### src/rtl/mem_arbiter_if.sv
// mem_arbiter_if: bundle of the fetch requester, execute requester and
// memory-bus signals around mem_arbiter.
//   slave  : arbiter view. It takes requests and the memory response, and
//            drives the ready/data returns, the memory request and err.
//   master : environment view. It drives the requesters and the memory model.
// Fetch   : f_req, f_addr -> f_ready, f_data
// Execute : e_req, e_addr, e_we, e_wdata -> e_ready, e_data
// Memory  : mem_req, mem_we, mem_addr, mem_wdata <- mem_rdata, mem_ready
// Error   : err (one-cycle pulse on transaction timeout)
interface mem_arbiter_if;
  localparam int unsigned AW = 8;
  localparam int unsigned DW = 8;

  logic          f_req;
  logic [AW-1:0] f_addr;
  logic          f_ready;
  logic [DW-1:0] f_data;

  logic          e_req;
  logic [AW-1:0] e_addr;
  logic          e_we;
  logic [DW-1:0] e_wdata;
  logic          e_ready;
  logic [DW-1:0] e_data;

  logic          mem_req;
  logic          mem_we;
  logic [AW-1:0] mem_addr;
  logic [DW-1:0] mem_wdata;
  logic [DW-1:0] mem_rdata;
  logic          mem_ready;

  logic          err;

  modport slave (
    input  f_req, f_addr, e_req, e_addr, e_we, e_wdata, mem_rdata, mem_ready,
    output f_ready, f_data, e_ready, e_data, mem_req, mem_we, mem_addr,
           mem_wdata, err
  );

  modport master (
    output f_req, f_addr, e_req, e_addr, e_we, e_wdata, mem_rdata, mem_ready,
    input  f_ready, f_data, e_ready, e_data, mem_req, mem_we, mem_addr,
           mem_wdata, err
  );
endinterface

### src/rtl/mem_arbiter.sv
// mem_arbiter: arbitrates fetch reads and execute reads/writes onto a single
// registered memory bus. One transaction is in flight at a time. Every grant
// is followed by a single DONE cycle before the next grant can happen.
// Ports:
//   clk   - sole clock, rising edge
//   rst   - asynchronous, active-low reset
//   bus   - mem_arbiter_if.slave (requesters, memory bus, err)
// Parameter TIMEOUT (0..255, 0 = off): maximum cycles to wait for mem_ready.
// Optional macro MEM_ARB_RR_EN: round-robin between simultaneous requests.
//   When it is undefined, execute always wins.
module mem_arbiter #(
  parameter int unsigned TIMEOUT = 15
) (
  input  logic          clk,
  input  logic          rst,
  mem_arbiter_if.slave  bus
);

  localparam int unsigned AW = 8;
  localparam int unsigned DW = 8;
  localparam int unsigned CW = 8;

  typedef enum logic [1:0] {IDLE, FETCH, EXEC, DONE} state_t;

  // Captured memory-bus command
  typedef struct packed {
    logic          we;
    logic [AW-1:0] addr;
    logic [DW-1:0] wdata;
  } mem_cmd_t;

  state_t        state_q, state_d;
  mem_cmd_t      cmd_q, cmd_d;
  logic          mem_req_q, mem_req_d;
  logic          f_ready_q, f_ready_d;
  logic [DW-1:0] f_data_q, f_data_d;
  logic          e_ready_q, e_ready_d;
  logic [DW-1:0] e_data_q, e_data_d;
  logic          err_q, err_d;
  logic [CW-1:0] cnt_q, cnt_d;
  logic          pick_exec_c;
  logic          timeout_c;

`ifdef MEM_ARB_RR_EN
  logic          last_exec_q, last_exec_d;

  // On a tie, the requester that did not win last time gets the bus
  assign pick_exec_c = bus.e_req && (!bus.f_req || !last_exec_q);
`else
  assign pick_exec_c = bus.e_req;
`endif

  // The current cycle is the TIMEOUT-th cycle spent waiting
  assign timeout_c = (TIMEOUT != 0) && (cnt_q == CW'(TIMEOUT - 1));

  // State and output registers
  always_ff @(posedge clk or negedge rst) begin
    if (!rst) begin
      state_q   <= IDLE;
      cmd_q     <= '0;
      mem_req_q <= 1'b0;
      f_ready_q <= 1'b0;
      f_data_q  <= '0;
      e_ready_q <= 1'b0;
      e_data_q  <= '0;
      err_q     <= 1'b0;
      cnt_q     <= '0;
`ifdef MEM_ARB_RR_EN
      last_exec_q <= 1'b0;
`endif
    end else begin
      state_q   <= state_d;
      cmd_q     <= cmd_d;
      mem_req_q <= mem_req_d;
      f_ready_q <= f_ready_d;
      f_data_q  <= f_data_d;
      e_ready_q <= e_ready_d;
      e_data_q  <= e_data_d;
      err_q     <= err_d;
      cnt_q     <= cnt_d;
`ifdef MEM_ARB_RR_EN
      last_exec_q <= last_exec_d;
`endif
    end
  end

  // Next-state and next-output logic
  always_comb begin
    state_d   = state_q;
    cmd_d     = cmd_q;
    mem_req_d = mem_req_q;
    f_ready_d = 1'b0;
    f_data_d  = f_data_q;
    e_ready_d = 1'b0;
    e_data_d  = e_data_q;
    err_d     = 1'b0;
    cnt_d     = cnt_q;
`ifdef MEM_ARB_RR_EN
    last_exec_d = last_exec_q;
`endif

    case (state_q)
      IDLE: begin
        if (pick_exec_c) begin
          state_d     = EXEC;
          cmd_d.we    = bus.e_we;
          cmd_d.addr  = bus.e_addr;
          cmd_d.wdata = bus.e_wdata;
          mem_req_d   = 1'b1;
          cnt_d       = '0;
`ifdef MEM_ARB_RR_EN
          last_exec_d = 1'b1;
`endif
        end else if (bus.f_req) begin
          // Fetch leaves the write data as it was, since it is a read
          state_d    = FETCH;
          cmd_d.we   = 1'b0;
          cmd_d.addr = bus.f_addr;
          mem_req_d  = 1'b1;
          cnt_d      = '0;
`ifdef MEM_ARB_RR_EN
          last_exec_d = 1'b0;
`endif
        end
      end

      FETCH, EXEC: begin
        if (bus.mem_ready) begin
          state_d   = DONE;
          mem_req_d = 1'b0;
          if (state_q == FETCH) begin
            f_ready_d = 1'b1;
            f_data_d  = bus.mem_rdata;
          end else begin
            e_ready_d = 1'b1;
            // Writes leave the previous read data visible
            if (!cmd_q.we) begin
              e_data_d = bus.mem_rdata;
            end
          end
        end else if (timeout_c) begin
          state_d   = DONE;
          mem_req_d = 1'b0;
          err_d     = 1'b1;
        end else if (cnt_q != '1) begin
          cnt_d = cnt_q + CW'(1);
        end
      end

      DONE: begin
        state_d = IDLE;
      end

      default: begin
        state_d   = IDLE;
        mem_req_d = 1'b0;
      end
    endcase
  end

  assign bus.mem_req   = mem_req_q;
  assign bus.mem_we    = cmd_q.we;
  assign bus.mem_addr  = cmd_q.addr;
  assign bus.mem_wdata = cmd_q.wdata;
  assign bus.f_ready   = f_ready_q;
  assign bus.f_data    = f_data_q;
  assign bus.e_ready   = e_ready_q;
  assign bus.e_data    = e_data_q;
  assign bus.err       = err_q;

endmodule
### src/flat_wrapper.sv
// flat-port wrapper written by rule: the top's interface ports become plain ports
module mem_arbiter_flat 
#(
  parameter int unsigned TIMEOUT = 15
)
  (clk, rst, bus_f_req, bus_f_addr, bus_e_req, bus_e_addr, bus_e_we, bus_e_wdata, bus_mem_rdata, bus_mem_ready, bus_f_ready, bus_f_data, bus_e_ready, bus_e_data, bus_mem_req, bus_mem_we, bus_mem_addr, bus_mem_wdata, bus_err);
  mem_arbiter_if bus_i ();
  input  logic clk;
  input  logic rst;
  input wire logic [$bits(bus_i.f_req)-1:0] bus_f_req;
  input wire logic [$bits(bus_i.f_addr)-1:0] bus_f_addr;
  input wire logic [$bits(bus_i.e_req)-1:0] bus_e_req;
  input wire logic [$bits(bus_i.e_addr)-1:0] bus_e_addr;
  input wire logic [$bits(bus_i.e_we)-1:0] bus_e_we;
  input wire logic [$bits(bus_i.e_wdata)-1:0] bus_e_wdata;
  input wire logic [$bits(bus_i.mem_rdata)-1:0] bus_mem_rdata;
  input wire logic [$bits(bus_i.mem_ready)-1:0] bus_mem_ready;
  output wire logic [$bits(bus_i.f_ready)-1:0] bus_f_ready;
  output wire logic [$bits(bus_i.f_data)-1:0] bus_f_data;
  output wire logic [$bits(bus_i.e_ready)-1:0] bus_e_ready;
  output wire logic [$bits(bus_i.e_data)-1:0] bus_e_data;
  output wire logic [$bits(bus_i.mem_req)-1:0] bus_mem_req;
  output wire logic [$bits(bus_i.mem_we)-1:0] bus_mem_we;
  output wire logic [$bits(bus_i.mem_addr)-1:0] bus_mem_addr;
  output wire logic [$bits(bus_i.mem_wdata)-1:0] bus_mem_wdata;
  output wire logic [$bits(bus_i.err)-1:0] bus_err;
  assign bus_i.f_req = bus_f_req;
  assign bus_i.f_addr = bus_f_addr;
  assign bus_i.e_req = bus_e_req;
  assign bus_i.e_addr = bus_e_addr;
  assign bus_i.e_we = bus_e_we;
  assign bus_i.e_wdata = bus_e_wdata;
  assign bus_i.mem_rdata = bus_mem_rdata;
  assign bus_i.mem_ready = bus_mem_ready;
  assign bus_f_ready = bus_i.f_ready;
  assign bus_f_data = bus_i.f_data;
  assign bus_e_ready = bus_i.e_ready;
  assign bus_e_data = bus_i.e_data;
  assign bus_mem_req = bus_i.mem_req;
  assign bus_mem_we = bus_i.mem_we;
  assign bus_mem_addr = bus_i.mem_addr;
  assign bus_mem_wdata = bus_i.mem_wdata;
  assign bus_err = bus_i.err;
  mem_arbiter #(.TIMEOUT(TIMEOUT)) u_core (.clk(clk), .rst(rst), .bus(bus_i));
endmodule
### config.mk
export PLATFORM = asap7
export DESIGN_NAME = mem_arbiter_flat
export DESIGN_NICKNAME = d
export VERILOG_FILES = /design/src/rtl/mem_arbiter_if.sv /design/src/rtl/mem_arbiter.sv /design/src/flat_wrapper.sv
export SDC_FILE = /design/constraint.sdc
export NUM_CORES = 1
export LEC_CHECK = 0
export BUFFER_PORTS_ARGS = -buffer_cell BUFx3_ASAP7_75t_R
export CORE_MARGIN = 2.5
export CORE_UTILIZATION = 57
export CORNER = BC
export DETAILED_ROUTE_END_ITERATION = 10
export HOLD_SLACK_MARGIN = 2.0
export PLACE_DENSITY = 0.86
export SYNTH_ARGS = -nofsm -noshare
export SYNTH_HDL_FRONTEND = slang
export SYNTH_SLANG_ARGS = --single-unit
### constraint.sdc
# times in ps, capacitances in fF
create_clock -name clk -period 437 [get_ports clk]
set_clock_uncertainty 15 [all_clocks]
set_input_delay 21.85 -clock clk [delete_from_list [all_inputs] [get_ports clk]]
set_output_delay 21.85 -clock clk [all_outputs]
set_load 1 [all_outputs]
==> results of run 1 <==
## worst reg2reg max path: cells and delay by family (launching register included)
| family | cells | stage delay (ps) |
|---|---|---|
| compound gates | 3 | 101 |
| flops | 1 | 64 |
| simple gates | 2 | 56 |
## layout make-up
class / instances / area share
multi-input cells: 128 / 0.2489
clock buffers: 7 / 0.01522
inverters: 56 / 0.04823
well taps: 54 / 0.03101
flip-flops and latches: 47 / 0.3508
tie cells: 47 / 0.04048
repair buffers: 170 / 0.2653
## where the power goes
group	switching, µW	total, µW	leakage (µW)	internal [µW]
combinational	215	483	0.0185	269
sequential	59.1	310	0.00538	251
clock	50.8	92.2	0.000598	41.4
## per-stage QoR
step                      setup WS (ps)  total power [µW]  area [µm²]
after floorplan                   232.3             576.6       35.81
after global placement            201.1             693.0       43.01
after detailed placement          200.0             698.6       43.01
after CTS                         195.4             860.9       50.49
after global routing              183.0             912.3       50.78
final                             187.3             885.2       50.78
## final timing paths
kind | from | endpoint | slack (ps) | cells after the start
hold / removal | bus_f_req | u_core.state_q[0]$_DFFE_PN0P_ | 5 | 4
hold reg to reg | u_core.cnt_q[3]$_DFFE_PN0P_ | u_core.cnt_q[3]$_DFFE_PN0P_ | 31 | 1
setup reg to reg | u_core.state_q[1]$_DFFE_PN0P_ | u_core.cnt_q[4]$_DFFE_PN0P_ | 187 | 5
max in group asynchronous | rst | u_core.state_q[1]$_DFFE_PN0P_ | 359 | 3
min in group asynchronous | rst | u_core.bus.mem_addr[4]$_DFFE_PN0P_ | 9 | 3
setup / recovery | u_core.state_q[1]$_DFFE_PN0P_ | u_core.cnt_q[4]$_DFFE_PN0P_ | 187 | 5
## state kept, by name, indices dropped and copies added, names as in the netlist
name                  flops
u_core.bus.e_data         8
u_core.bus.f_data         8
u_core.bus.mem_addr       8
u_core.bus.mem_wdata      8
u_core.cnt_q              8
u_core.state_q            2
u_core.bus.e_ready        1
u_core.bus.err            1
u_core.bus.f_ready        1
u_core.bus.mem_req        1
u_core.bus.mem_we         1
## logic make-up after synthesis
logic type | count (synthesis) | share of synthesized area
XOR/XNOR | 2 | 0.009491
other | 1 | 0.001294
AO/OA/AOI/OAI | 70 | 0.2157
AND/OR/NAND/NOR | 56 | 0.1488
flip-flops | 47 | 0.5272
buffers and inverters | 66 | 0.09750
## metal layers
metal  global-route usage  share of wire
M2                 0.1350           0.28
M3                 0.1544           0.50
M7                      0              0
M6                      0              0
M4                0.03913           0.16
M5                0.02800          0.060
## what timing repair did
item / in CTS / in global routing
hold buffers: 92 / 4
hold endpoints to repair: 85 / 4
setup endpoints to repair: 0 / 0
setup buffers: 0 / 0
## cell usage in the layout, fill, tap and decap left out, types with 3 or more instances in the layout
master	synthesis	final
INVx1	56	56
AOI21x1	11	11
NOR2x1	22	22
OR3x1	4	4
DFFASRHQNx1	47	47
OAI21x1	3	3
BUFx2	8	101
BUFx3	0	74
OR4x1	4	4
AND2x2	4	4
OA211x2	9	9
AND3x1	6	6
NAND2x1	11	11
AO21x1	31	31
OA21x2	9	9
TIEHIx1	1	47
==> run_results.csv, run 1 <==
group,metric,value,unit
power,power_density,17430,mW/mm²
floorplan,die_h,12.70,µm
synthesis,ys_top_cells_by_area,"DFFASRHQNx1, AO21x1, INVx1, NOR2x1, AOI21x1",
synthesis,yosys.area.top_type,"DFFASRHQNx1",
floorplan,coreArea,55.51,µm²
routing,wl_m2,306,µm
synthesis,synth_top_area_share,0.5272,
global_routing,grt_pass1_wl,1540,µm
routing,antenna_left,0,
sta,relSlewSlack,0.4870,
sta,rsz0062_at_grt,"false",
sta,max_freq,4004,MHz
critical_path,cp_slowest_cell,"DFFASRHQNx1",
global_routing,grt_overflow,0,
sta,hold_viol,0,
layout,drive_gt1_frac,0.4549,
global_routing,grt_pass1_vias,2967,
layout,diodes,0,
flow_run,drv_cap,0,
placement,io_buffers,74,
sta,worst_hold_slack,4.951,ps
layout,finalCoreUtilization,0.9149,
global_routing,grt.total_usage,0.07331,
sta,worst_pin_slew,164.2,ps
layout,fin_cells,509,
synthesis,ys_seq_area_frac,0.5272,
critical_path,crit_fanout,16,
sta,finalCritPeriodShare,0.5715,
layout,nets,493,
global_routing,grt_max_degree,48,
routing,first_iter_violations,120,
cts,cts_resized,0,
cts,cts_max_level,2,
critical_path,path_cells,"AND2x2 -> OAI21x1 -> OA31x2 -> OR4x1 -> OAI21x1",
critical_path,critPathBufInv,0,
synthesis,synth_most_common_cell,"INVx1",
routing,drc,0,
synthesis,synth.avg_cell_area,0.1397,µm²
layout,num-fill-cells,178,
run_status,status,"finished clean",
critical_path,critPathRequiredTime,450,ps
sta,drv_slew,0,
floorplan,rows,27,
cts,cts_root_buffer,"BUFx2",
critical_path,max_stage_delay,64,ps
routing,wl_m3,554,µm
placement,dp.cells,406,
hold_path,hold_class,"input port to flip-flop",
synthesis,synth_warnings,1,
floorplan,ioPinCount,75,
layout,multi_input_area,12.64,µm²
synthesis,synth.distinct_cells,27,
sta,setup_tns,0,ps
placement,dp_hpwl,593.2,µm
routing,dr.pass1.iters,3,
floorplan,die_area,161.3,µm²
critical_path,cp_top_family,"compound AO/OA/AOI/OAI gates",
critical_path,arrival,263,ps
sta,setup-violations-final,0,
critical_path,startpoint_type,"flip-flop",
routing,num_vias,3211,
synthesis,synthFlopType,"DFFASRHQNx1",
synthesis,async_flop_share,1.000,
power,p_leak,0.02450,µW
layout,regArea,17.82,µm²
cts,clk_pin_slew_worst_paths,30,ps
layout,syn_to_final_growth,50.26,%
synthesis,synth_common_cells,"INVx1, DFFASRHQNx1, AO21x1",
critical_path,criticalPathCategory,"flip-flop to flip-flop",
critical_path,cp_common_cell,"OAI21x1",
routing,viasPerCell,6.308,
cts,insertion_delay,42,ps
sta,min_period,249.7,ps
cts,cts_buffer_depth,2,
power,ir_drop,4.417,mV
routing,drt_wl_total,1107,µm
floorplan,dieWidth,12.70,µm
placement,gp_congestion,0.5279,
routing,routed-wl-m4,179,µm
floorplan,start_util,0.6089,
synthesis,syn_area,33.80,µm²
cts,numCtsBuffers,5,
cts,cts_tree,"built",
cts,cts.sinks,47,
critical_path,cp-end-kind,"flip-flop",
synthesis,ys_seq_elements,47,
routing,wl_per_cell,2.175,µm
synthesis,syn_inst,242,
Note: power is estimated with default switching activity, not from simulation.
==> inputs of run 2 (changes only) <==
- ABC_AREA: not set -> 1
- CORE_UTILIZATION: 57 -> 49
- PLACE_DENSITY: 0.86 -> 0.78
- clock period: 437 -> 207 ps (I/O delays scaled with it)
==> run 2 against run 1 <==
Synthesized cell count grew 14%. Clock power grew 110%. Die area grew 15%. Largest cell class unchanged. Clock-buffer cell count shrank 1. Setup slack lost 180 ps. Register-to-register slack lost 180 ps.
==> run_results.csv, run 2 <==
group,metric,value,unit
critical_path,criticalPathCategory,"flip-flop to flip-flop",
routing,wl_per_cell,1.737,µm
synthesis,ys_seq_area_frac,0.4898,
synthesis,yosys.area.top_type,"DFFASRHQNx1",
power,p_leak,0.02835,µW
synthesis,ys_seq_elements,47,
layout,regArea,17.82,µm²
synthesis,synth_most_common_cell,"INVx1",
layout,nets,569,
cts,cts.sinks,47,
cts,numCtsBuffers,5,
synthesis,synth.distinct_cells,25,
critical_path,startpoint_type,"flip-flop",
layout,multi_input_area,15.59,µm²
global_routing,grt.total_usage,0.06481,
synthesis,synth.avg_cell_area,0.1313,µm²
floorplan,start_util,0.5094,
floorplan,rows,31,
synthesis,synth_top_area_share,0.4898,
routing,num_vias,3305,
power,p_seq_frac,0.333,
routing,drt_wl_total,1032,µm
floorplan,coreArea,71.41,µm²
sta,drv_slew,0,
hold_path,hold_class,"input port to flip-flop",
critical_path,r2r_start,"u_core.state_q[0]$_DFFE_PN0P_",
critical_path,crit_fanout,8,
power,power_density,34510,mW/mm²
hold_path,worstHoldStart,"bus_e_req",
sta,min_period,202.6,ps
power,pwr-share-comb,0.570,
sta,relSlewSlack,0.5262,
routing,first_iter_violations,81,
critical_path,critPathRequiredTime,221,ps
placement,place_area,46.99,µm²
critical_path,cp_top_family,"flip-flops",
synthesis,synth_warnings,1,
floorplan,die_area,185.4,µm²
cts,clk_pin_slew_worst_paths,34,ps
layout,fin_cells,594,
power,p_int,1201,µW
floorplan,die_h,13.62,µm
placement,dp.cells,463,
layout,finalCoreUtilization,0.7977,
floorplan,ioPinCount,75,
routing,viasPerCell,5.564,
sta,finalCritPeriodShare,0.9786,
sta,worst_pin_slew,151.6,ps
placement,gp_congestion,0.5275,
critical_path,cp-startpoint,"u_core.state_q[0]$_DFFE_PN0P_",
layout,diodes,0,
synthesis,synthFlopType,"DFFASRHQNx1",
run_status,status,"finished clean",
sta,setup-violations-final,0,
layout,syn_to_final_growth,56.59,%
critical_path,cp-end-kind,"flip-flop",
placement,io_buffers,74,
power,clkPwrFrac,0.098,
global_routing,grt_pass1_wl,1550,µm
layout,num-fill-cells,290,
global_routing,grt_max_degree,48,
synthesis,syn_area,36.38,µm²
sta,hold_viol,0,
layout,drive_gt1_frac,0.4455,
critical_path,cp_slowest_cell,"DFFASRHQNx1",
cts,cts_max_level,2,
global_routing,grt_pass1_vias,3217,
layout,layout_commonest_cell,"BUFx2",
routing,drc,0,
synthesis,async_flop_share,1.000,
power,ir_drop,8.655,mV
synthesis,syn_inst,277,
global_routing,grt_overflow,0,
routing,dr.pass1.iters,4,
placement,dp_hpwl,632.5,µm
layout,layout_common_cells,"BUFx2, BUFx3, INVx1, NOR2x1",
layout,final_cell_area,56.96,µm²
cts,cts_root_buffer,"BUFx2",
critical_path,arrival,217,ps
routing,antenna_left,0,
critical_path,critPathBufInv,3,
synthesis,ys_top_cells_by_area,"DFFASRHQNx1, NOR2x1, AO21x1, NAND2x1, INVx1",
synthesis,synth_common_cells,"INVx1, NOR2x1, DFFASRHQNx1",
critical_path,path_cells,"BUFx3 -> NAND2x1 -> NOR2x1 -> INVx1 -> OAI21x1 -> BUFx6f -> NAND2x1 -> NAND2x1",
floorplan,dieWidth,13.62,µm
sta,max_freq,4937,MHz
flow_run,drv_cap,0,
power,p_sw_frac,0.3890,
cts,cts_tree,"built",
cts,insertion_delay,43,ps
critical_path,cp_common_cell,"NAND2x1",
cts,cts_buffer_depth,2,
power,p_sw,764.7,µW
critical_path,max_stage_delay,56,ps
run 2: cell types whose count changed after synthesis, moves of 6 or more:
| cell | change |
|---|---|
| AND2x2 | +7 |
| OA211x2 | -9 |
| AO21x1 | +10 |
| NOR2x1 | +28 |
| BUFx2 | -6 |
| NAND2x1 | +28 |
| OA21x2 | -8 |
run 2: layout make-up:
cell class | count | area share
Clock buffer | 6 | 0.01049
Sequential cell | 47 | 0.3128
Timing Repair Buffer | 206 | 0.2890
Tap cell | 62 | 0.03174
Multi-Input combinational cell | 169 | 0.2736
Tie cell | 47 | 0.03609
Clock inverter | 2 | 0.003071
Inverter | 55 | 0.04326
run 2: timing repair:
action                     4_1_cts  5_1_grt
hold buffers                   102       17
setup endpoints to repair        0       11
resized for setup                0        3
hold endpoints to repair        87       17
setup buffers                    0        3
run 2: path summary, 6_finish.rpt:
check	slack, ps	depth (start not counted)	to
worst max register to register	4	8	u_core.cnt_q[3]$_DFFE_PN0P_
worst min register to register	37	2	u_core.bus.mem_req$_DFFE_PN0P_
worst max-delay path	4	8	u_core.cnt_q[3]$_DFFE_PN0P_
worst min-delay path	7	5	u_core.state_q[1]$_DFFE_PN0P_
max in group asynchronous	134	4	u_core.cnt_q[2]$_DFFE_PN0P_
min in group asynchronous	10	4	u_core.bus.mem_addr[4]$_DFFE_PN0P_
run 2: kinds of logic after synthesis:
| logic type | count (synthesis) | share of synthesized area |
|---|---|---|
| buf+inv | 61 | 0.08297 |
| other cells | 1 | 0.001202 |
| xor+xnor | 2 | 0.008818 |
| simple gates | 111 | 0.2729 |
| compound gates | 55 | 0.1443 |
| flops | 47 | 0.4898 |
run 2: power by group through the flow:
stage | registers [µW] | clock network [µW] | logic, µW
CTS | 649 | 193 | 1060
global route | 663 | 201 | 1180
global placement | 654 | 0 | 927
finish | 654 | 192 | 1120
floorplan | 655 | 0 | 627
detailed placement | 658 | 0 | 939
run 2: routing by layer:
layer | vias up | routed length [µm] | GRT usage
M4 | 53 | 125 | 0.02818
M7 | - | 0 | 0
M5 | 0 | 67 | 0.02629
M1 | 1297 | - | -
M3 | 243 | 540 | 0.1429
M2 | 1712 | 299 | 0.1169
M6 | 0 | 0 | 0
run 2: metrics by stage:
stage,worst slack (ps),setup TNS (ps),hold slack [ps],power [µW]
final,4.432,0,6.690,1966
after global routing,-0.3922,-0.7658,5.194,2039
after CTS,4.053,0,-5.202,1901
after detailed placement,7.993,0,9.411,1597
after global placement,15.11,0,9.183,1581
after floorplan,9.305,0,-21.55,1281
run 2: worst min-delay path, stage by stage:
cell and delay [ps]:
BUFx2 10, BUFx3 17, OR4x1 17, AND3x1 18, AOI21x1 7
==> inputs of run 3 (changes only) <==
==> constraint.sdc (replaced) <==
# times in ps, capacitances in fF
create_clock -name clk -period 207 [get_ports clk]
set_clock_uncertainty 15 [all_clocks]
set_input_delay 0 -clock clk [delete_from_list [all_inputs] [get_ports clk]]
set_output_delay 0 -clock clk [all_outputs]
set_load 1 [all_outputs]
==> run 3 against run 2 <==
Total power up 3.2%. First-iteration DRC count up 73%. Fmax down 1.2%. The run now ends with hold timing unresolved. Sequential power about the same. Sequential cell count unchanged. Worst hold slack worse by 10 ps. Setup slack worse by 2.6 ps. Critical path depth down 1. Register-to-register slack worse by 3 ps.
==> run_results.csv, run 3 (same netlist as run 2, synthesis figures left out) <==
group,metric,value,unit
run_status,status,"complete, but fails checks",
run_status,violations,"hold timing",
hold_path,hold_class,"input port to async pin",
sta,hold_viol,5,
cts,cts_root_buffer,"BUFx2",
power,p_leak,0.03017,µW
critical_path,arrival,221,ps
cts,cts_max_level,2,
power,p_int,1233,µW
cts,cts_tree,"built",
routing,viasPerCell,5.763,
critical_path,criticalPathCategory,"flip-flop to flip-flop",
sta,setup_tns,0,ps
power,pwr-share-comb,0.580,
sta,setup-violations-final,0,
sta,max_freq,4875,MHz
sta,min_period,205.1,ps
critical_path,reg2reg_depth,7,
floorplan,ioPinCount,75,
power,ir_drop,8.163,mV
critical_path,startpoint_type,"flip-flop",
placement,gp_congestion,0.5275,
sta,finalCritPeriodShare,0.9909,
power,clkPwrFrac,0.096,
routing,num_vias,3671,
global_routing,m2_usage,0.1212,
global_routing,grtUsagem4,0.02557,
floorplan,dieWidth,13.62,µm
routing,drc,0,
sta,relSlewSlack,0.5204,
routing,antenna_left,0,
global_routing,grt_util_m3,0.1398,
layout,drive_gt1_frac,0.4887,
routing,first_iter_violations,140,
cts,numCtsBuffers,5,
routing,routed-wl-m4,144,µm
routing,dr.pass1.iters,3,
routing,drt_wl_total,1212,µm
sta,worst_pin_slew,153.5,ps
global_routing,grt_max_degree,48,
critical_path,r2r_start,"u_core.state_q[1]$_DFFE_PN0P_",
sta,worst_hold_slack,-3.671,ps
cts,cts.sinks,47,
cts,clk_pin_slew_worst_paths,34,ps
cts,insertion_delay,43,ps
global_routing,grt_pass1_wl,1552,µm
critical_path,critPathRequiredTime,223,ps
critical_path,cp-end-kind,"flip-flop",
layout,layout_commonest_cell,"BUFx2",
critical_path,reg2reg_setup_slack,2,ps
floorplan,start_util,0.5094,
placement,place_ws,7.993,ps
critical_path,crit_fanout,19,
placement,io_buffers,74,
placement,dp_hpwl,632.5,µm
global_routing,grt.busiest_layer,"M3",
floorplan,coreArea,71.41,µm²
floorplan,die_area,185.4,µm²
routing,wl_per_cell,1.903,µm
flow_run,drv_cap,0,
routing,wl_m2,329,µm
placement,dp.cells,463,
sta,drv_slew,0,
power,p_sw,795.0,µW
power,p_seq_frac,0.324,
critical_path,r2r-end,"u_core.bus.mem_wdata[1]$_DFFE_PN0P_",
power,p_sw_frac,0.3920,
layout,layout_common_cells,"BUFx2, BUFx3, INVx1, NOR2x1",
power,power_density,33800,mW/mm²
floorplan,rows,31,
global_routing,grt_overflow,0,
layout,diodes,0,
floorplan,die_h,13.62,µm
layout,nets,612,
layout,syn_to_final_growth,64.97,%
global_routing,grt_pass1_vias,3255,
layout,fin_cells,637,
routing,wl_m3,661,µm
cts,cts_buffer_depth,2,
layout,finalCoreUtilization,0.8403,
global_routing,grt.total_usage,0.06460,
sta,setup_slack,1.874,ps
[run 3: cell types whose count changed in the layout (fill, tap and decap cells not counted)]
cell    previous run  this run
BUFx2            124       169
BUFx6f             3         2
NOR2x1            51        50
[run 3: through the flow]
stage	cell area, µm²	total power [µW]
after CTS	55.13	1930
after global routing	60.01	2096
final	60.01	2028
after detailed placement	46.99	1597
after floorplan	38.39	1281
after global placement	46.99	1581
[run 3: timing repair]
item | in CTS | in global routing
endpoints found under the setup margin | 0 | 7
endpoints found under the hold margin | 94 | 28
setup buffers | 0 | 2
hold buffers | 101 | 63
gates resized for setup | 0 | 0
[run 3: area by class of cell]
class	instances	area [µm²]
repair buffers	250	19.60
multi-input cells	168	15.50
clock inverters	2	0.1750
fillers	257	11.40
clock buffers	6	0.5978
tie cells	47	2.056
well taps	62	1.808
flip-flops and latches	47	17.82
inverters	55	2.464
[run 3: worst max-delay path by stage]
stage	depth (start not counted)	startpoint	end
final	7	u_core.state_q[1]$_DFFE_PN0P_	u_core.bus.mem_wdata[1]$_DFFE_PN0P_
after global routing	7	u_core.state_q[1]$_DFFE_PN0P_	u_core.bus.mem_wdata[1]$_DFFE_PN0P_
after CTS	7	u_core.state_q[1]$_DFFE_PN0P_	u_core.cnt_q[3]$_DFFE_PN0P_
after detailed placement	7	u_core.state_q[1]$_DFFE_PN0P_	u_core.cnt_q[5]$_DFFE_PN0P_
after global placement	7	u_core.state_q[1]$_DFFE_PN0P_	u_core.cnt_q[2]$_DFFE_PN0P_
after floorplan	6	u_core.state_q[1]$_DFFE_PN0P_	u_core.cnt_q[0]$_DFFE_PN0P_
[run 3: power by group through the flow]
stage	sequential (µW)	combinational (µW)	clock, µW
6_report	657	1180	195
5_1_grt	665	1230	203
4_1_cts	649	1090	193
3_5_place_dp	658	939	0
3_3_place_gp	654	927	0
2_1_floorplan	655	627	0
[run 3: worst max-delay path, stage by stage (launching register included)]
cell and delay (ps):
DFFASRHQNx1 57, BUFx3 22, NAND2x1 13, BUFx3 16, NOR2x2 26, NOR2x1 13
AO21x1 13, BUFx2 13
[run 3: layer usage]
layer	up-vias	part of all wire
M1	1382	-
M2	1915	0.27
M3	298	0.55
M4	72	0.12
M5	4	0.063
M6	0	0
M7	-	0
